This run uses the IHP SG13G2 PDK with a modified .lib file. The gates' delay, capacitance and power values were changed, so the results differ from those of the original IHP SG13G2. The other PDK files (.lef, .gds, wire RC) are unchanged.

## src/rtl/lb2apb.sv

```systemverilog
// lb2apb: local-bus (LB) to APB3/APB4 initiator.
//
// The LB side is a responder: a master holds wen (or ren) with its address,
// data and strobes until this block answers with a one-cycle wready (or
// rvalid) pulse. Each request becomes one APB transfer (SETUP then ACCESS).
// If wen and ren arrive together the write goes first and the read is
// served once the write has completed.
//
// Ports:
//   clk, rst                       clock (rising edge), async active-high reset
//   waddr, wdata, wstrb, wen       LB write request
//   wready                         LB write-done pulse
//   raddr, ren                     LB read request
//   rdata, rvalid                  LB read data / read-done pulse
//   err                            error flag, pulses with wready/rvalid
//   psel, penable, pwrite, paddr,
//   pwdata, pstrb                  APB requester outputs (pstrb = 0 on reads)
//   prdata, pready, pslverr        APB completer inputs
//
// All outputs are registered.
//
// Optional feature macro: LB2APB_TIMEOUT_EN. When defined, an ACCESS phase
// that sees TIMEOUT_CYCLES cycles with pready low is aborted and answered
// with err=1 (rdata=0 on reads). When undefined, ACCESS waits indefinitely.

module lb2apb #(
    parameter int ADDR_W         = 32,
    parameter int DATA_W         = 32,
    localparam int STRB_W        = DATA_W / 8,
    parameter int TIMEOUT_CYCLES = 255
) (
    input  logic              clk,
    input  logic              rst,
    input  logic [ADDR_W-1:0] waddr,
    input  logic [DATA_W-1:0] wdata,
    input  logic [STRB_W-1:0] wstrb,
    input  logic              wen,
    output logic              wready,
    input  logic [ADDR_W-1:0] raddr,
    input  logic              ren,
    output logic [DATA_W-1:0] rdata,
    output logic              rvalid,
    output logic              err,
    output logic              psel,
    output logic              penable,
    output logic              pwrite,
    output logic [ADDR_W-1:0] paddr,
    output logic [DATA_W-1:0] pwdata,
    output logic [STRB_W-1:0] pstrb,
    input  logic [DATA_W-1:0] prdata,
    input  logic              pready,
    input  logic              pslverr
);

    typedef enum logic [2:0] {
        IDLE   = 3'd0,
        SETUP  = 3'd1,
        ACCESS = 3'd2,
        WRESP  = 3'd3,
        RRESP  = 3'd4
    } state_t;

    state_t              state_r, state_s;
    logic                psel_r, psel_s;
    logic                penable_r, penable_s;
    logic                pwrite_r, pwrite_s;
    logic [ADDR_W-1:0]   paddr_r, paddr_s;
    logic [DATA_W-1:0]   pwdata_r, pwdata_s;
    logic [STRB_W-1:0]   pstrb_r, pstrb_s;
    logic                wready_r, wready_s;
    logic                rvalid_r, rvalid_s;
    logic [DATA_W-1:0]   rdata_r, rdata_s;
    logic                err_r, err_s;

`ifdef LB2APB_TIMEOUT_EN
    localparam int          CNT_W    = $clog2(TIMEOUT_CYCLES + 1);
    // Value of the counter during the last pready-low cycle before abort.
    localparam logic [CNT_W-1:0] TMO_LAST = CNT_W'(TIMEOUT_CYCLES - 1);
    logic [CNT_W-1:0]       tmo_r, tmo_s;
`endif

    // Next-state and next-output logic; every register holds by default.
    always_comb begin
        state_s   = state_r;
        psel_s    = psel_r;
        penable_s = penable_r;
        pwrite_s  = pwrite_r;
        paddr_s   = paddr_r;
        pwdata_s  = pwdata_r;
        pstrb_s   = pstrb_r;
        wready_s  = wready_r;
        rvalid_s  = rvalid_r;
        rdata_s   = rdata_r;
        err_s     = err_r;
`ifdef LB2APB_TIMEOUT_EN
        tmo_s     = tmo_r;
`endif
        case (state_r)
            IDLE: begin
                // Write has priority; a simultaneous read stays pending on the LB.
                if (wen) begin
                    paddr_s  = waddr;
                    pwdata_s = wdata;
                    pstrb_s  = wstrb;
                    pwrite_s = 1'b1;
                    psel_s   = 1'b1;
                    state_s  = SETUP;
`ifdef LB2APB_TIMEOUT_EN
                    tmo_s    = '0;
`endif
                end else if (ren) begin
                    paddr_s  = raddr;
                    pstrb_s  = '0;
                    pwrite_s = 1'b0;
                    psel_s   = 1'b1;
                    state_s  = SETUP;
`ifdef LB2APB_TIMEOUT_EN
                    tmo_s    = '0;
`endif
                end else begin
                    state_s  = IDLE;
                end
            end
            SETUP: begin
                penable_s = 1'b1;
                state_s   = ACCESS;
            end
            ACCESS: begin
                if (pready) begin
                    psel_s    = 1'b0;
                    penable_s = 1'b0;
                    err_s     = pslverr;
                    if (pwrite_r) begin
                        wready_s = 1'b1;
                        state_s  = WRESP;
                    end else begin
                        rvalid_s = 1'b1;
                        rdata_s  = prdata;
                        state_s  = RRESP;
                    end
                end
`ifdef LB2APB_TIMEOUT_EN
                // Abort: this is the TIMEOUT_CYCLES-th cycle with pready low.
                else if (tmo_r == TMO_LAST) begin
                    psel_s    = 1'b0;
                    penable_s = 1'b0;
                    err_s     = 1'b1;
                    rdata_s   = '0;
                    if (pwrite_r) begin
                        wready_s = 1'b1;
                        state_s  = WRESP;
                    end else begin
                        rvalid_s = 1'b1;
                        state_s  = RRESP;
                    end
                end else begin
                    tmo_s = tmo_r + CNT_W'(1);
                end
`else
                else begin
                    state_s = ACCESS;
                end
`endif
            end
            WRESP, RRESP: begin
                // LB requests are not looked at here, so a request still held
                // during the response pulse is not issued a second time.
                wready_s = 1'b0;
                rvalid_s = 1'b0;
                rdata_s  = '0;
                err_s    = 1'b0;
                state_s  = IDLE;
            end
            default: begin
                psel_s    = 1'b0;
                penable_s = 1'b0;
                wready_s  = 1'b0;
                rvalid_s  = 1'b0;
                rdata_s   = '0;
                err_s     = 1'b0;
                state_s   = IDLE;
            end
        endcase
    end

    // State and output registers, cleared asynchronously by rst.
    always_ff @(posedge clk or posedge rst) begin
        if (rst) begin
            state_r   <= IDLE;
            psel_r    <= 1'b0;
            penable_r <= 1'b0;
            pwrite_r  <= 1'b0;
            paddr_r   <= '0;
            pwdata_r  <= '0;
            pstrb_r   <= '0;
            wready_r  <= 1'b0;
            rvalid_r  <= 1'b0;
            rdata_r   <= '0;
            err_r     <= 1'b0;
`ifdef LB2APB_TIMEOUT_EN
            tmo_r     <= '0;
`endif
        end else begin
            state_r   <= state_s;
            psel_r    <= psel_s;
            penable_r <= penable_s;
            pwrite_r  <= pwrite_s;
            paddr_r   <= paddr_s;
            pwdata_r  <= pwdata_s;
            pstrb_r   <= pstrb_s;
            wready_r  <= wready_s;
            rvalid_r  <= rvalid_s;
            rdata_r   <= rdata_s;
            err_r     <= err_s;
`ifdef LB2APB_TIMEOUT_EN
            tmo_r     <= tmo_s;
`endif
        end
    end

    assign psel    = psel_r;
    assign penable = penable_r;
    assign pwrite  = pwrite_r;
    assign paddr   = paddr_r;
    assign pwdata  = pwdata_r;
    assign pstrb   = pstrb_r;
    assign wready  = wready_r;
    assign rvalid  = rvalid_r;
    assign rdata   = rdata_r;
    assign err     = err_r;

endmodule
```

## config.mk

```make
export PLATFORM = ihp-sg13g2
export DESIGN_NAME = lb2apb
export DESIGN_NICKNAME = d
export VERILOG_FILES = /design/src/rtl/lb2apb.sv
export SDC_FILE = /design/constraint.sdc
export NUM_CORES = 1
export LEC_CHECK = 0
export ABC_AREA = 1
export BUFFER_PORTS_ARGS = -buffer_cell sg13g2_buf_4
export CAP_MARGIN = 20
export CORE_ASPECT_RATIO = 0.7
export CORE_MARGIN = 20
export CORE_UTILIZATION = 44
export CTS_CLUSTER_SIZE = 7
export DETAILED_ROUTE_END_ITERATION = 8
export HOLD_SLACK_MARGIN = 0.02
export LIB_FILES = /design/modified/sg13g2_stdcell_typ_1p20V_25C.lib
export PLACE_DENSITY = 0.79
export RECOVER_POWER = 100
export SLEW_MARGIN = 5
export SYNTH_ARGS = -nofsm -noshare
export SYNTH_HDL_FRONTEND = slang
export SYNTH_SLANG_ARGS = --single-unit
```

## constraint.sdc

```tcl
create_clock -name clk -period 2.4 [get_ports clk]
set_input_delay 0.48 -clock clk [delete_from_list [all_inputs] [get_ports clk]]
set_output_delay 0.48 -clock clk [all_outputs]
set_load 0.005 [all_outputs]
```

## ihp-sg13g2_excerpts/config.mk

```make
# From ihp-sg13g2/config.mk (excerpt)
# The design's config.mk overrides what is set with ?=.
export DONT_USE_CELLS += \
sg13g2_lgcp_1 \
sg13g2_sighold \
sg13g2_slgcp_1 \
sg13g2_dfrbp_2
export MIN_ROUTING_LAYER    ?= Metal2
export MAX_ROUTING_LAYER    ?= Metal5
```

## ihp-sg13g2_excerpts/tech.lef

```lef
# From ihp-sg13g2/lef/sg13g2_tech.lef (excerpt)
LAYER Metal1
  TYPE ROUTING ;
  DIRECTION HORIZONTAL ;
  PITCH 0.42 ;
  WIDTH 0.16 ;
END Metal1
LAYER Metal2
  TYPE ROUTING ;
  DIRECTION VERTICAL ;
  PITCH 0.48 ;
  WIDTH 0.20 ;
END Metal2
LAYER Metal3
  TYPE ROUTING ;
  DIRECTION HORIZONTAL ;
  PITCH 0.42 ;
  WIDTH 0.20 ;
END Metal3
LAYER Metal4
  TYPE ROUTING ;
  DIRECTION VERTICAL ;
  PITCH 0.48 ;
  WIDTH 0.20 ;
END Metal4
LAYER Metal5
  TYPE ROUTING ;
  DIRECTION HORIZONTAL ;
  PITCH 0.42 ;
  WIDTH 0.20 ;
END Metal5
# From ihp-sg13g2/lef/sg13g2_stdcell.lef (excerpt)
SITE CoreSite
  CLASS CORE ;
  SIZE 0.48 BY 3.78 ;
END CoreSite
```

## ihp-sg13g2_excerpts/setRC.tcl

```tcl
# From ihp-sg13g2/setRC.tcl (excerpt)
# Resistance in kohm and capacitance in pF, per um of wire. Final timing uses extracted values instead.
set_layer_rc -layer Metal2 -resistance 2.53519E-03 -capacitance 1.69121E-04
set_layer_rc -layer Metal3 -resistance 1.54329E-03 -capacitance 1.82832E-04
set_layer_rc -layer Metal4 -resistance 6.31424E-04 -capacitance 1.66454E-04
set_layer_rc -layer Metal5 -resistance 6.84051E-04 -capacitance 8.57431E-05
set_wire_rc -signal -resistance 2.07259E-03 -capacitance 1.73072E-04
set_wire_rc -clock -resistance 2.48603E-03 -capacitance 1.44812E-04
```

## ihp-sg13g2_excerpts/modified/cells.lib

```liberty
/* Modified .lib (not the original IHP SG13G2 values) */
/* Excerpt of the modified library that the flow read. It holds, for a selection of cell families,
   the type with the most instances after synthesis (run 1). Some cells of the worst setup path
   after layout (run 1) are included. Delay tables are given for some arcs of that path, cut to the
   rows and columns near its slews and loads. Where several tables fit an arc's edges, the slowest
   sets its delay; tables that set no delay on this path are left out. The other tables are samples,
   cut to their first index points. Other cells, attributes and tables are omitted. */
/* /design/modified/sg13g2_stdcell_typ_1p20V_25C.lib (modified) */
library (sg13g2_stdcell_typ_1p20V_25C) {
  delay_model : table_lookup;
  capacitive_load_unit (1,pf);
  leakage_power_unit : "1pW";
  time_unit : "1ns";
  voltage_unit : "1V";
  nom_voltage : 1.2;
  power_lut_template (POWER_7x7ds1) {
    variable_1 : input_transition_time;
    variable_2 : total_output_net_capacitance;
  }
  lu_table_template (TIMING_DELAY_7x7ds1) {
    variable_1 : input_net_transition;
    variable_2 : total_output_net_capacitance;
  }
  power_lut_template (passive_POWER_7x1ds1) {
    variable_1 : input_transition_time;
  }
  cell (sg13g2_buf_1) {
    area : 7.2576;
    pin (X) {
      direction : "output";
      function : "A";
      timing () {
        related_pin : "A";
        timing_sense : positive_unate;
        timing_type : combinational;
        cell_fall (TIMING_DELAY_7x7ds1) {
          index_1 ("0.0186, 0.0966, 0.174, 0.3294, 0.6408");
          index_2 ("0.001, 0.0234, 0.039, 0.0648");
          values ( \
            "0.0500634, 0.102496, 0.135635, 0.19016", \
            "0.0812072, 0.135029, 0.168231, 0.222799", \
            "0.10015, 0.155291, 0.188596, 0.243309", \
            "0.126089, 0.18486, 0.218074, 0.272849", \
            "0.160236, 0.225408, 0.258657, 0.313301" \
          );
        }
      }
    }
    pin (A) {
      direction : "input";
      capacitance : 0.00178808;
    }
  }
  cell (sg13g2_buf_2) {
    area : 9.072;
    cell_leakage_power : 85.3261;
    pin (X) {
      direction : "output";
      function : "A";
    }
    pin (A) {
      direction : "input";
      capacitance : 0.00206922;
    }
  }
  cell (sg13g2_dfrbpq_1) {
    area : 48.9888;
    cell_leakage_power : 316.52;
    pin (Q) {
      direction : "output";
      function : "IQ";
      timing () {
        related_pin : "CLK";
        timing_sense : non_unate;
        timing_type : rising_edge;
        cell_fall (TIMING_DELAY_7x7ds1) {
          index_1 ("0.0186, 0.0966");
          index_2 ("0.001, 0.0234");
          values ( \
            "0.234513, 0.317859", \
            "0.291679, 0.375217" \
          );
        }
      }
    }
    pin (CLK) {
      direction : "input";
      capacitance : 0.00182799;
      internal_power () {
        rise_power (passive_POWER_7x1ds1) {
          index_1 ("0.0186, 0.0966");
          values ( \
            "0.0123724, 0.0119398" \
          );
        }
      }
    }
    pin (D) {
      direction : "input";
      capacitance : 0.000936949;
    }
    pin (RESET_B) {
      direction : "input";
      capacitance : 0.0033572;
    }
    ff (IQ,IQN) {
      clear : "RESET_B'";
      clocked_on : "CLK";
      next_state : "D";
    }
  }
  cell (sg13g2_inv_1) {
    area : 5.4432;
    cell_leakage_power : 45.3623;
    pin (Y) {
      direction : "output";
      function : "!(A)";
      timing () {
        related_pin : "A";
        timing_sense : negative_unate;
        timing_type : combinational;
        cell_rise (TIMING_DELAY_7x7ds1) {
          index_1 ("0.0186, 0.0966, 0.174");
          index_2 ("0.001, 0.0234, 0.039");
          values ( \
            "0.0252946, 0.104423, 0.157609", \
            "0.0489951, 0.156676, 0.211981", \
            "0.0608349, 0.198067, 0.259822" \
          );
        }
      }
    }
    pin (A) {
      direction : "input";
      capacitance : 0.00197854;
    }
  }
  cell (sg13g2_mux2_1) {
    area : 18.144;
    cell_leakage_power : 100.999;
    pin (X) {
      direction : "output";
      function : "(!S*A0)+(S*A1)";
      timing () {
        related_pin : "S";
        timing_sense : negative_unate;
        timing_type : combinational;
        when : "(A0 * !A1)";
        cell_rise (TIMING_DELAY_7x7ds1) {
          index_1 ("0.0966, 0.174");
          index_2 ("0.001, 0.0234, 0.039");
          values ( \
            "0.144397, 0.211663, 0.254049", \
            "0.164486, 0.231726, 0.274036" \
          );
        }
      }
    }
    pin (A0) {
      direction : "input";
      capacitance : 0.00230786;
    }
    pin (A1) {
      direction : "input";
      capacitance : 0.00239423;
    }
    pin (S) {
      direction : "input";
      capacitance : 0.00419176;
    }
  }
  cell (sg13g2_nand2_1) {
    area : 7.2576;
    cell_leakage_power : 59.3093;
    pin (Y) {
      direction : "output";
      function : "!(A*B)";
      internal_power () {
        related_pin : "B";
        rise_power (POWER_7x7ds1) {
          index_1 ("0.0186, 0.0966");
          index_2 ("0.001, 0.0234, 0.039");
          values ( \
            "0.00143861, 0.00154742, 0.00152922", \
            "0.00132611, 0.00144703, 0.00145086" \
          );
        }
      }
    }
    pin (A) {
      direction : "input";
      capacitance : 0.00236646;
    }
    pin (B) {
      direction : "input";
      capacitance : 0.00244206;
    }
  }
  cell (sg13g2_nand3_1) {
    area : 9.072;
    pin (Y) {
      direction : "output";
      function : "!(A*B*C)";
      timing () {
        related_pin : "A";
        timing_sense : negative_unate;
        timing_type : combinational;
        cell_fall (TIMING_DELAY_7x7ds1) {
          index_1 ("0.174, 0.3294");
          index_2 ("0.0234, 0.039, 0.0648");
          values ( \
            "0.269992, 0.372118, 0.537177", \
            "0.332991, 0.445253, 0.616169" \
          );
        }
      }
    }
    pin (A) {
      direction : "input";
      capacitance : 0.00236141;
    }
    pin (B) {
      direction : "input";
      capacitance : 0.00246778;
    }
    pin (C) {
      direction : "input";
      capacitance : 0.00244292;
    }
  }
  cell (sg13g2_nor2_1) {
    area : 7.2576;
    pin (Y) {
      direction : "output";
      function : "!(A+B)";
      timing () {
        related_pin : "B";
        timing_sense : negative_unate;
        timing_type : combinational;
        cell_rise (TIMING_DELAY_7x7ds1) {
          index_1 ("0.0966, 0.174");
          index_2 ("0.001, 0.0234, 0.039");
          values ( \
            "0.0833952, 0.290559, 0.419535", \
            "0.101064, 0.338122, 0.468938" \
          );
        }
      }
    }
    pin (A) {
      direction : "input";
      capacitance : 0.00203726;
    }
    pin (B) {
      direction : "input";
      capacitance : 0.00195577;
    }
  }
  cell (sg13g2_nor2_2) {
    area : 10.8864;
    cell_leakage_power : 131.03;
    pin (Y) {
      direction : "output";
      function : "!(A+B)";
    }
    pin (A) {
      direction : "input";
      capacitance : 0.00388822;
    }
    pin (B) {
      direction : "input";
      capacitance : 0.00375489;
    }
  }
  cell (sg13g2_o21ai_1) {
    area : 9.072;
    cell_leakage_power : 54.4552;
    pin (Y) {
      direction : "output";
      function : "!((A1+A2)*B1)";
      timing () {
        related_pin : "A1";
        timing_sense : negative_unate;
        timing_type : combinational;
        cell_rise (TIMING_DELAY_7x7ds1) {
          index_1 ("0.0186, 0.0966, 0.174");
          index_2 ("0.001, 0.0234");
          values ( \
            "0.078873, 0.26388", \
            "0.112511, 0.302118", \
            "0.134383, 0.334843" \
          );
        }
      }
      internal_power () {
        related_pin : "B1";
        rise_power (POWER_7x7ds1) {
          index_1 ("0.0186, 0.0966, 0.174");
          index_2 ("0.001, 0.0234, 0.039");
          values ( \
            "0.00226124, 0.00294696, 0.00293678", \
            "0.00205646, 0.00263182, 0.00268385", \
            "0.00225444, 0.00243867, 0.00262073" \
          );
        }
      }
    }
    pin (A1) {
      direction : "input";
      capacitance : 0.00276467;
    }
    pin (A2) {
      direction : "input";
      capacitance : 0.00273929;
    }
    pin (B1) {
      direction : "input";
      capacitance : 0.0026319;
    }
  }
}
```

# results with the modified .lib
# Cells and area after synthesis (run 1), for the excerpt's cell types
[synth_cells_by_type] cell_type="dfrbpq_1" count=109 total_area_um2=5339.8
[synth_cells_by_type] cell_type="nand2_1" count=91 total_area_um2=660.4
[synth_cells_by_type] cell_type="o21ai_1" count=71 total_area_um2=644.1
[synth_cells_by_type] cell_type="mux2_1" count=32 total_area_um2=580.6
[synth_cells_by_type] cell_type="buf_2" count=12 total_area_um2=108.9
[synth_cells_by_type] cell_type="inv_1" count=12 total_area_um2=65.3
[synth_cells_by_type] cell_type="nand3_1" count=10 total_area_um2=90.7
[synth_cells_by_type] cell_type="buf_1" count=6 total_area_um2=43.5
[synth_cells_by_type] cell_type="nor2_2" count=3 total_area_um2=32.7
[synth_cells_by_type] cell_type="types not in the excerpt (7)" count=104 total_area_um2=1228.3
[synth_cells_by_type] cell_type="total" count=450 total_area_um2=8794.4

# Cell delays on the worst setup path of the routed design (run 1)
# With extracted wires. A load is pins plus wire; the timer also models wire resistance, so a delay can differ from the table's value at that load.
[layout_path_start] kind="reg2reg" launch_clk_at_ns=0.2434
[layout_arcs] cell_type="dfrbpq_1" pins="CLK->Q" edge_in_out="rise->fall" wire_delay_in_ns=0.0000 input_transition_ns=0.0242 fanout=6 load_pF=0.0208 cell_delay_ns=0.3120
[layout_arcs] cell_type="nor2_1" pins="B->Y" edge_in_out="fall->rise" wire_delay_in_ns=0.0001 input_transition_ns=0.1084 fanout=4 load_pF=0.0143 cell_delay_ns=0.2121
[layout_arcs] cell_type="nand3_1" pins="A->Y" edge_in_out="rise->fall" wire_delay_in_ns=0.0002 input_transition_ns=0.2034 fanout=6 load_pF=0.0363 cell_delay_ns=0.3676
[layout_arcs] cell_type="buf_1" pins="A->X" edge_in_out="fall->fall" wire_delay_in_ns=0.0012 input_transition_ns=0.3482 fanout=5 load_pF=0.0235 cell_delay_ns=0.1874
[layout_arcs] cell_type="buf_1" pins="A->X" edge_in_out="fall->fall" wire_delay_in_ns=0.0001 input_transition_ns=0.0787 fanout=8 load_pF=0.0473 cell_delay_ns=0.1778
[layout_arcs] cell_type="mux2_1" pins="S->X" edge_in_out="fall->rise" wire_delay_in_ns=0.0007 input_transition_ns=0.1434 fanout=1 load_pF=0.0051 cell_delay_ns=0.1688
[layout_path_end] arrival_ns=1.6714 required_time_ns=2.4632 setup_slack_ns=0.7918

# results with the modified .lib
==> out/metrics.yaml, run 1 <==
grt:
  grt_first_pass_wirelength_um: 32700
  antenna_found_initial: 0
  maximum_number_of_pins_on_one_net_before_global_route_repair: 17
  groute.usage.overall_pct: 8.93
  vias_in_the_first_global_route: 4390
  grt-ovfl-total: 0
final_layout:
  insertedDiodeCount: 0
  syn2layout_area_growth_pct: 47.7
  layout-drive-gt1-share_pct: 27.7
  nNetsFinal: 881
clocking:
  cts-hold-fix-buffers: 0
  cts.clk_slew.worst_paths_ns: 0.02
  tritoncts: "done"
  clk_root_buffer_cell: "sg13g2_buf_8"
  numCtsBuffers: 17
  maximum_buffer_depth_of_the_clock_tree: 2
  htreeDepth: 4
  postCtsSetupBuffers: 0
  insertion_delay_ns: 0.25
  postCtsResizedCells: 0
  sink_count: 109
timing:
  rsz0062_at_grt: "no"
  setup_violations: 0
  timing.final.max_slew_violations: 0
  skew_ns: 0.00507
  final_min_period_over_clock_period_pct: 67.0
  pin_slew_with_the_least_headroom_to_its_limit_ns: 0.348
  final.setup.tns_ns: 0
  fmax_mhz: 622
  fin_crit_ns: 1.61
  final-hold-violation-count: 0
  slew-limit-headroom_pct: 86.1
  timing.final.ws_setup_ns: 0.792
  number_of_max_fanout_violations_in_the_final_report: 1
drt:
  number_of_optimization_iterations_in_the_first_detailed_route_pass: 4
  remaining_drc_errors: 0
  vias_per_cell: 5.47
  ant_nets: 0
  metal3RoutedLength_um: 9600
  wl_metal2_um: 12200
  routed_wirelength_normalized_by_instance_count_um: 29.8
  via_count: 4070
  detailed_route_iter0_violations: 139
  wl_metal4_um: 337
  wirelength_um: 22100
floorplanning:
  core_area_um2: 19100
  design.portCount: 244
  die_y_um: 158
  initial_core_util_pct: 46.0
  dieWidth_um: 209
  tapCellCount: 0
  std_cell_rows: 30
  die_area_um2: 33100
power:
  power-per-cell-area_nw_per_um2: 637
  vdd.ir_drop.worst_uv: 16800
  static-leakage-power_nw: 273
  p_total_w: 0.00827
logic_synthesis:
  synth_top_area_share_pct: 60.7
  synth.yosys.seq_area_share_pct: 60.7
  synth_nets: 588
  yosys_warnings: 1
  synth_area_per_cell_um2: 19.5
  synth_area_um2: 8790
  postSynthCellCount: 450
  yosysUniqueCellTypes: 16
  post-synth-top-area-cell: "sg13g2_dfrbpq_1"
  synth-seq-cells: 109
  synth_area_leaders: "sg13g2_dfrbpq_1 (61%), sg13g2_nand2_2 (7.7%), sg13g2_nand2_1 (7.5%)"
run_status:
  run_status: "finished with violations"
  violations: "fanout limit"
critical_path:
  critical_path.cell_chain: "nor2_1, nand3_1, buf_1, buf_1, mux2_1"
  cp_slowest_cell: "sg13g2_nand3_1"
  cp_data_required_time_ns: 2.46
  critical-path-max-stage-delay_ns: 0.37
  endpoint_arrival_time_on_the_critical_path_ns: 1.67
  timing.rr.start: "state_r[1]$_DFF_PP0_"
  cp.buffers_inverters: 2
  setup.worst_path.end_class: "register"
  worst_path_most_repeated_cell: "sg13g2_buf_1"
  critical_path.startpoint: "state_r[1]$_DFF_PP0_"
  cell_class_contributing_the_biggest_share_of_worst_path_delay: "simple AND/OR/NAND/NOR gates"
  cp-start-kind: "register"
  crit_fanout: 8
  criticalPathCategory: "reg -> reg"
placed_design:
  gp_congestion: 0.601
  dp_hpwl_um: 18900
  placement.setup.worst_slack_ns: 0.793
  portBuffers: 243
job:
  maxCapViolCount: 0
min_path:
  min_path_type: "reg -> reg"
  hold_start: "rdata[6]$_DFFE_PP0P_"
==> worst register-to-register path: cells and delay by family (launching register included) <==
| kind | cells | stage delay [ns] |
|---|---|---|
| simple gates | 2 | 0.58 |
| buf+inv | 2 | 0.37 |
| flops | 1 | 0.31 |
| mux | 1 | 0.17 |
==> final cells by class <==
class	instances	area (µm²)
flip-flops and latches	109	5340
fillers	903	6120
repair buffers	300	3880
inverters	14	76.2
clock buffers	17	749
clock inverters	3	16.3
multi-input cells	301	2930
==> metal layers <==
metal   global-route usage, %  part of all wire, %  up-vias
Metal1                      -                    -     2138
Metal2                   22.8                   55     1889
Metal3                   14.0                   43       43
Metal4                  0.126                  1.5        0
Metal5                      0                    0        -
==> through the flow <==
stage               hold WS (ns)  cells  utilization, %  instance area, µm²
global route               0.398    744            68.0               13000
detailed placement         0.395    724            64.6               12300
global placement           0.388    724            64.6               12300
floorplan                  0.381    450               -                8800
finish                     0.394    744            68.0               13000
CTS                        0.407    744            68.6               13100
==> Yosys cell counts <==
cell / n
sg13g2_mux2_1: 32
sg13g2_buf_2: 12
sg13g2_buf_4: 1
sg13g2_nor2_2: 3
sg13g2_nand2b_1: 32
sg13g2_buf_8: 4
sg13g2_nand3_1: 10
sg13g2_dfrbpq_1: 109
sg13g2_inv_4: 1
sg13g2_inv_2: 1
sg13g2_nand2_1: 91
sg13g2_nand2_2: 62
sg13g2_buf_16: 3
sg13g2_buf_1: 6
sg13g2_inv_1: 12
sg13g2_o21ai_1: 71
==> cells in the final DEF (no fill, tap or decap), drive strengths merged <==
master / netlist / routed
buf: 26 / 219
dlygate4sd2: 0 / 98
dfrbpq: 109 / 109
nand3: 10 / 10
nand2b: 32 / 32
nand2: 153 / 153
o21ai: 71 / 71
nor2: 3 / 3
inv: 14 / 17
mux2: 32 / 32
==> sequential cells by signal, indices dropped and copies added (netlist names), 3 cells and up <==
register  cells
paddr        32
pstrb         4
pwdata       32
rdata        32
state_r       3
==> cell families after synthesis <==
| kind of cell | count (synthesis) | share of synthesized area (%) |
|---|---|---|
| buffers and inverters | 40 | 5.47 |
| AND/OR/NAND/NOR | 198 | 19.9 |
| multiplexers | 32 | 6.60 |
| AO/OA/AOI/OAI | 71 | 7.32 |
| flip-flops | 109 | 60.7 |
==> path summary, 6_finish.rpt <==
path	end	slack, ns	cells after the start
min	rdata[6]$_DFFE_PP0P_	0.39	2
max in group asynchronous	pwdata[14]$_DFFE_PP0P_	1.02	5
min reg2reg	rdata[6]$_DFFE_PP0P_	0.39	2
max	pwdata[21]$_DFFE_PP0P_	0.79	5
max reg2reg	pwdata[21]$_DFFE_PP0P_	0.79	5
min in group asynchronous	pstrb[0]$_DFFE_PP0P_	0.78	2
==> power breakdown <==
part	total, W	switching, W	internal, W
Clock	0.00176	0.000396	0.00137
Combinational	0.00220	0.000830	0.00137
Sequential	0.00431	0.000241	0.00407
Total	0.00827	0.00147	0.00681
No activity file was read; power rests on OpenSTA's default activity.
==> run 2, diff against run 1 <==
==> constraint.sdc (replaced) <==
create_clock -name clk -period 1.4 [get_ports clk]
set_input_delay 0.28 -clock clk [delete_from_list [all_inputs] [get_ports clk]]
set_output_delay 0.28 -clock clk [all_outputs]
set_load 0.005 [all_outputs]
# results with the modified .lib
==> out/metrics.yaml, run 2 (synthesized netlist as in run 1, its figures left out) <==
run_status:
  run_status: "finished with violations"
  violations: "fanout limit"
drt:
  detailed_route_iter0_violations: 188
  ant_nets: 0
  number_of_optimization_iterations_in_the_first_detailed_route_pass: 4
  remaining_drc_errors: 0
  via_count: 4146
  wirelength_um: 22700
  routed_wirelength_normalized_by_instance_count_um: 30.0
  vias_per_cell: 5.49
clocking:
  insertion_delay_ns: 0.25
  numCtsBuffers: 17
  sink_count: 109
  tritoncts: "done"
  clk_root_buffer_cell: "sg13g2_buf_8"
  cts.clk_slew.worst_paths_ns: 0.02
  maximum_buffer_depth_of_the_clock_tree: 2
  htreeDepth: 4
power:
  comb_power_share_pct: 27.1
  power.switching_w: 0.00257
  static-leakage-power_nw: 275
  power-per-cell-area_nw_per_um2: 1100
  clockPowerShare_pct: 21.2
  p_total_w: 0.0143
  seqPwrFrac_pct: 51.7
  vdd.ir_drop.worst_uv: 12200
  internal_portion_of_total_power_w: 0.0117
  swShare_pct: 18.0
floorplanning:
  dieWidth_um: 209
  tapCellCount: 0
  design.portCount: 244
  die_area_um2: 33100
  die_y_um: 158
  initial_core_util_pct: 46.0
  std_cell_rows: 30
  core_area_um2: 19100
grt:
  groute.usage.overall_pct: 9.30
  vias_in_the_first_global_route: 4549
  metal2_usage_pct: 24.2
  grt_util_metal4_pct: 0.0842
  grt_busiest_layer: "Metal2"
  grt-ovfl-total: 0
  maximum_number_of_pins_on_one_net_before_global_route_repair: 17
  grt_first_pass_wirelength_um: 34200
  metal3_usage_pct: 14.3
  antenna_found_initial: 0
critical_path:
  timing.rr.start: "state_r[0]$_DFF_PP0_"
  setup.worst_path.end_class: "register"
  crit_fanout: 7
  cp-start-kind: "register"
  critical-path-max-stage-delay_ns: 0.31
  critical_path.startpoint: "state_r[0]$_DFF_PP0_"
  criticalPathCategory: "reg -> reg"
  worst_path_most_repeated_cell: "sg13g2_nand2_2"
  cp_slowest_cell: "sg13g2_dfrbpq_1"
  critical_path.cell_chain: "nor2_2, nand2_2, o21ai_1, buf_4, buf_2, nand2_1, nand2_2"
  endpoint_arrival_time_on_the_critical_path_ns: 1.35
  cp_data_required_time_ns: 1.47
final_layout:
  syn2layout_area_growth_pct: 48.3
  layout-drive-gt1-share_pct: 28.1
  insertedDiodeCount: 0
  most-common-layout-cells: "sg13g2_buf_4 (137), sg13g2_nand2_1 (110), sg13g2_dfrbpq_1 (109)"
  fin_area_um2: 13000
  layout.filler_cells: 878
  layout_commonest_cell: "sg13g2_buf_4"
  nNetsFinal: 892
job:
  maxCapViolCount: 0
timing:
  slew-limit-headroom_pct: 93.4
  fin_crit_ns: 1.28
  timing.final.max_slew_violations: 0
  final_min_period_over_clock_period_pct: 91.6
  rsz0062_at_grt: "no"
  final.setup.tns_ns: 0
  skew_ns: 0.00761
  setup_violations: 0
  fmax_mhz: 780
  pin_slew_with_the_least_headroom_to_its_limit_ns: 0.165
  number_of_max_fanout_violations_in_the_final_report: 1
  final-hold-violation-count: 0
min_path:
  min_path_type: "in -> reg"
  hold_start: "prdata[2]"
placed_design:
  portBuffers: 243
  place_area_um2: 12400
  gp_congestion: 0.603
  dp_hpwl_um: 19300
==> run 2: changes by cell type in the layout (fill, tap and decap cells not counted) <==
cell	previous run	this run
sg13g2_nor2_1	2	0
sg13g2_inv_1	17	15
sg13g2_nor2_2	1	3
sg13g2_nand2_1	101	110
sg13g2_buf_4	136	137
sg13g2_buf_1	66	70
sg13g2_inv_2	0	1
sg13g2_buf_2	0	10
sg13g2_nand2_2	52	43
sg13g2_inv_4	0	1
sg13g2_dlygate4sd2_1	98	94
==> run 2: path summary, 6_finish.rpt <==
| path | endpoint | slack, ns | cells after the start |
|---|---|---|---|
| max | rdata[20]$_DFFE_PP0P_ | 0.12 | 7 |
| min | rdata[2]$_DFFE_PP0P_ | 0.22 | 3 |
| max reg2reg | rdata[20]$_DFFE_PP0P_ | 0.12 | 7 |
| min reg2reg | penable$_DFFE_PP0P_ | 0.40 | 2 |
| max in group asynchronous | paddr[19]$_DFFE_PP0P_ | 0.41 | 4 |
| min in group asynchronous | pstrb[0]$_DFFE_PP0P_ | 0.55 | 2 |
==> run 2: layer usage <==
metal | routed length, µm | part of all wire (%)
Metal5 | 0 | 0
Metal4 | 242 | 1.1
Metal2 | 12700 | 56
Metal3 | 9700 | 43
==> run 2: area by class of cell <==
cell class | count | area, µm² | area share, %
Sequential cell | 109 | 5340 | 40.9
Timing Repair Buffer | 311 | 3950 | 30.3
Multi-Input combinational cell | 301 | 2900 | 22.3
Clock buffer | 17 | 749 | 5.74
Inverter | 14 | 83.5 | 0.640
Clock inverter | 3 | 16.3 | 0.125
==> run 2: power groups by stage <==
stage | clock, W | combinational (W) | sequential [W]
2_1_floorplan | 0 | 0.00170 | 0.00744
3_3_place_gp | 0 | 0.00422 | 0.00749
3_5_place_dp | 0 | 0.00433 | 0.00754
4_1_cts | 0.00307 | 0.00436 | 0.00752
5_1_grt | 0.00318 | 0.00423 | 0.00750
6_report | 0.00303 | 0.00387 | 0.00739
==> run 2: repair_timing <==
item                       in CTS  in global routing
setup buffers                   0                  2
setup endpoints to repair       0                 21
gates resized for setup         0                  4
hold buffers                    0                  0
==> run 2: worst max-delay path, delay by kind of cell (launching register included) <==
kind                   cells  cell delay (ns)
AO/OA/AOI/OAI              1             0.18
buffers and inverters      2             0.27
AND/OR/NAND/NOR            4             0.34
flip-flops                 1             0.31
==> run 2: through the flow <==
stage	worst slack [ns]	instances	utilization, %	hold WS, ns
CTS	0.0739	753	69.1	0.202
floorplan	0.376	450	-	0.381
global placement	0.166	733	65.1	0.386
detailed placement	0.0910	733	65.1	0.391
finish	0.117	755	68.3	0.218
global route	0.00940	755	68.3	0.186
==> run 3, diff against run 2 <==
--- a/config.mk
+++ b/config.mk
@@ -8,14 +8,16 @@
 export ABC_AREA = 1
 export BUFFER_PORTS_ARGS = -buffer_cell sg13g2_buf_4
 export CAP_MARGIN = 20
+export CELL_PAD_IN_SITES_DETAIL_PLACEMENT = 0
+export CELL_PAD_IN_SITES_GLOBAL_PLACEMENT = 1
 export CORE_ASPECT_RATIO = 0.7
 export CORE_MARGIN = 20
-export CORE_UTILIZATION = 44
+export CORE_UTILIZATION = 34
 export CTS_CLUSTER_SIZE = 7
 export DETAILED_ROUTE_END_ITERATION = 8
 export HOLD_SLACK_MARGIN = 0.02
 export LIB_FILES = /design/modified/sg13g2_stdcell_typ_1p20V_25C.lib
-export PLACE_DENSITY = 0.79
+export PLACE_DENSITY_LB_ADDON = 0.1
 export RECOVER_POWER = 100
 export SLEW_MARGIN = 5
 export SYNTH_ARGS = -nofsm -noshare
# results with the modified .lib
==> out/metrics.yaml, run 3 (synthesized netlist as in run 1, its figures left out) <==
run_status:
  run_status: "finished with violations"
  violations: "fanout limit"
final_layout:
  nNetsFinal: 893
  seqCellArea_um2: 5340
  most-common-layout-cells: "sg13g2_buf_4 (136), sg13g2_dfrbpq_1 (109), sg13g2_nand2_1 (100)"
  layout_commonest_cell: "sg13g2_buf_4"
  insertedDiodeCount: 0
  multi_input_combinational_cell_area_um2: 2940
  layout.filler_cells: 1363
  layout-drive-gt1-share_pct: 29.0
  syn2layout_area_growth_pct: 48.7
floorplanning:
  die_area_um2: 40500
  design.portCount: 244
  die_y_um: 175
  core_area_um2: 24700
  tapCellCount: 0
  dieWidth_um: 232
  std_cell_rows: 34
  initial_core_util_pct: 35.6
grt:
  maximum_number_of_pins_on_one_net_before_global_route_repair: 17
  antenna_found_initial: 0
  vias_in_the_first_global_route: 4347
  grt_first_pass_wirelength_um: 32500
  grt-ovfl-total: 0
  groute.usage.overall_pct: 7.20
timing:
  number_of_max_fanout_violations_in_the_final_report: 1
  setup_violations: 0
  slew-limit-headroom_pct: 93.0
  skew_ns: 0.00454
  rsz0062_at_grt: "no"
  final-hold-violation-count: 0
  fmax_mhz: 802
  fin_crit_ns: 1.25
  pin_slew_with_the_least_headroom_to_its_limit_ns: 0.176
  timing.final.max_slew_violations: 0
  final.setup.tns_ns: 0
  final_min_period_over_clock_period_pct: 89.1
clocking:
  sink_count: 109
  tritoncts: "done"
  maximum_buffer_depth_of_the_clock_tree: 2
  numCtsBuffers: 17
  insertion_delay_ns: 0.25
  cts.clk_slew.worst_paths_ns: 0.02
  clk_root_buffer_cell: "sg13g2_buf_8"
  htreeDepth: 4
critical_path:
  cell_class_contributing_the_biggest_share_of_worst_path_delay: "buffers and inverters"
  crit_fanout: 8
  critical_path.cell_chain: "nor2_2, nand3_1, buf_1, buf_1, buf_1, nand2_1, o21ai_1"
  cp_data_required_time_ns: 1.45
  cp.buffers_inverters: 3
  setup.worst_path.end_class: "register"
  cp_slowest_cell: "sg13g2_dfrbpq_1"
  critical-path-max-stage-delay_ns: 0.33
  worst_path_most_repeated_cell: "sg13g2_buf_1"
  cp-start-kind: "register"
  endpoint_arrival_time_on_the_critical_path_ns: 1.30
  criticalPathCategory: "reg -> reg"
drt:
  number_of_optimization_iterations_in_the_first_detailed_route_pass: 4
  remaining_drc_errors: 0
  wirelength_um: 22300
  routed_wirelength_normalized_by_instance_count_um: 29.5
  detailed_route_iter0_violations: 114
  via_count: 3940
  vias_per_cell: 5.21
  ant_nets: 0
job:
  maxCapViolCount: 0
placed_design:
  dp_hpwl_um: 18800
  gp_congestion: 0.579
  portBuffers: 243
power:
  power-per-cell-area_nw_per_um2: 1090
  vdd.ir_drop.worst_uv: 26700
  p_total_w: 0.0143
  static-leakage-power_nw: 465
min_path:
  min_path_type: "in -> reg"
==> run 3: changes by cell type in the layout (fill, tap and decap cells not counted), sizes merged <==
cell  delta
buf      +1
==> run 3: timing repair <==
action | in CTS | in global routing
setup buffers | 0 | 2
setup endpoints to repair | 0 | 36
gates resized for setup | 0 | 3
hold endpoints to repair | 0 | 0
hold buffers | 0 | 0
==> run 3: worst reg2reg max path, stage by stage (launching register included) <==
cell	delay, ns
sg13g2_dfrbpq_1	0.33
sg13g2_nor2_2	0.11
sg13g2_nand3_1	0.05
sg13g2_buf_1	0.14
sg13g2_buf_1	0.16
sg13g2_buf_1	0.14
sg13g2_nand2_1	0.07
sg13g2_o21ai_1	0.05
==> run 3: final timing paths <==
kind | from | to | slack, ns | cells after the start
max in group asynchronous | rst | paddr[30]$_DFFE_PP0P_ | 0.44 | 4
min reg2reg | psel$_DFFE_PP0P_ | psel$_DFFE_PP0P_ | 0.39 | 2
min | prdata[9] | rdata[9]$_DFFE_PP0P_ | 0.22 | 3
max | state_r[0]$_DFF_PP0_ | paddr[16]$_DFFE_PP0P_ | 0.15 | 7
min in group asynchronous | rst | err$_DFFE_PP0P_ | 0.55 | 2
max reg2reg | state_r[0]$_DFF_PP0_ | paddr[16]$_DFFE_PP0P_ | 0.15 | 7
==> run 3: metrics by stage <==
step | setup slack (ns) | utilization, % | hold WS (ns) | cell area, µm² | instances
after floorplan | 0.376 | - | 0.381 | 8800 | 450
after detailed placement | 0.0270 | 50.4 | 0.391 | 12400 | 734
after global routing | 0.0186 | 53.0 | 0.195 | 13100 | 756
final | 0.152 | 53.0 | 0.216 | 13100 | 756
after CTS | 0.0113 | 53.5 | 0.191 | 13200 | 754
after global placement | 0.112 | 50.4 | 0.389 | 12400 | 734
==> run 3: cell type report <==
cell class,count,area share (%)
clock buffers,17,5.73
clock inverters,3,0.125
repair buffers,312,30.2
inverters,14,0.638
flip-flops and latches,109,40.8
multi-input cells,301,22.5
==> run 3: where the power goes <==
part	switching [W]	total, W	internal [W]
Sequential	0.000379	0.00736	0.00698
Clock	0.000702	0.00305	0.00235
Combinational	0.00145	0.00385	0.00240
==> run 3: metal layers <==
metal,vias up,wire [µm],GRT usage [%]
Metal1,2159,-,-
Metal2,1761,11800,16.9
Metal3,20,10400,12.4
Metal4,0,84,0
Metal5,-,0,0
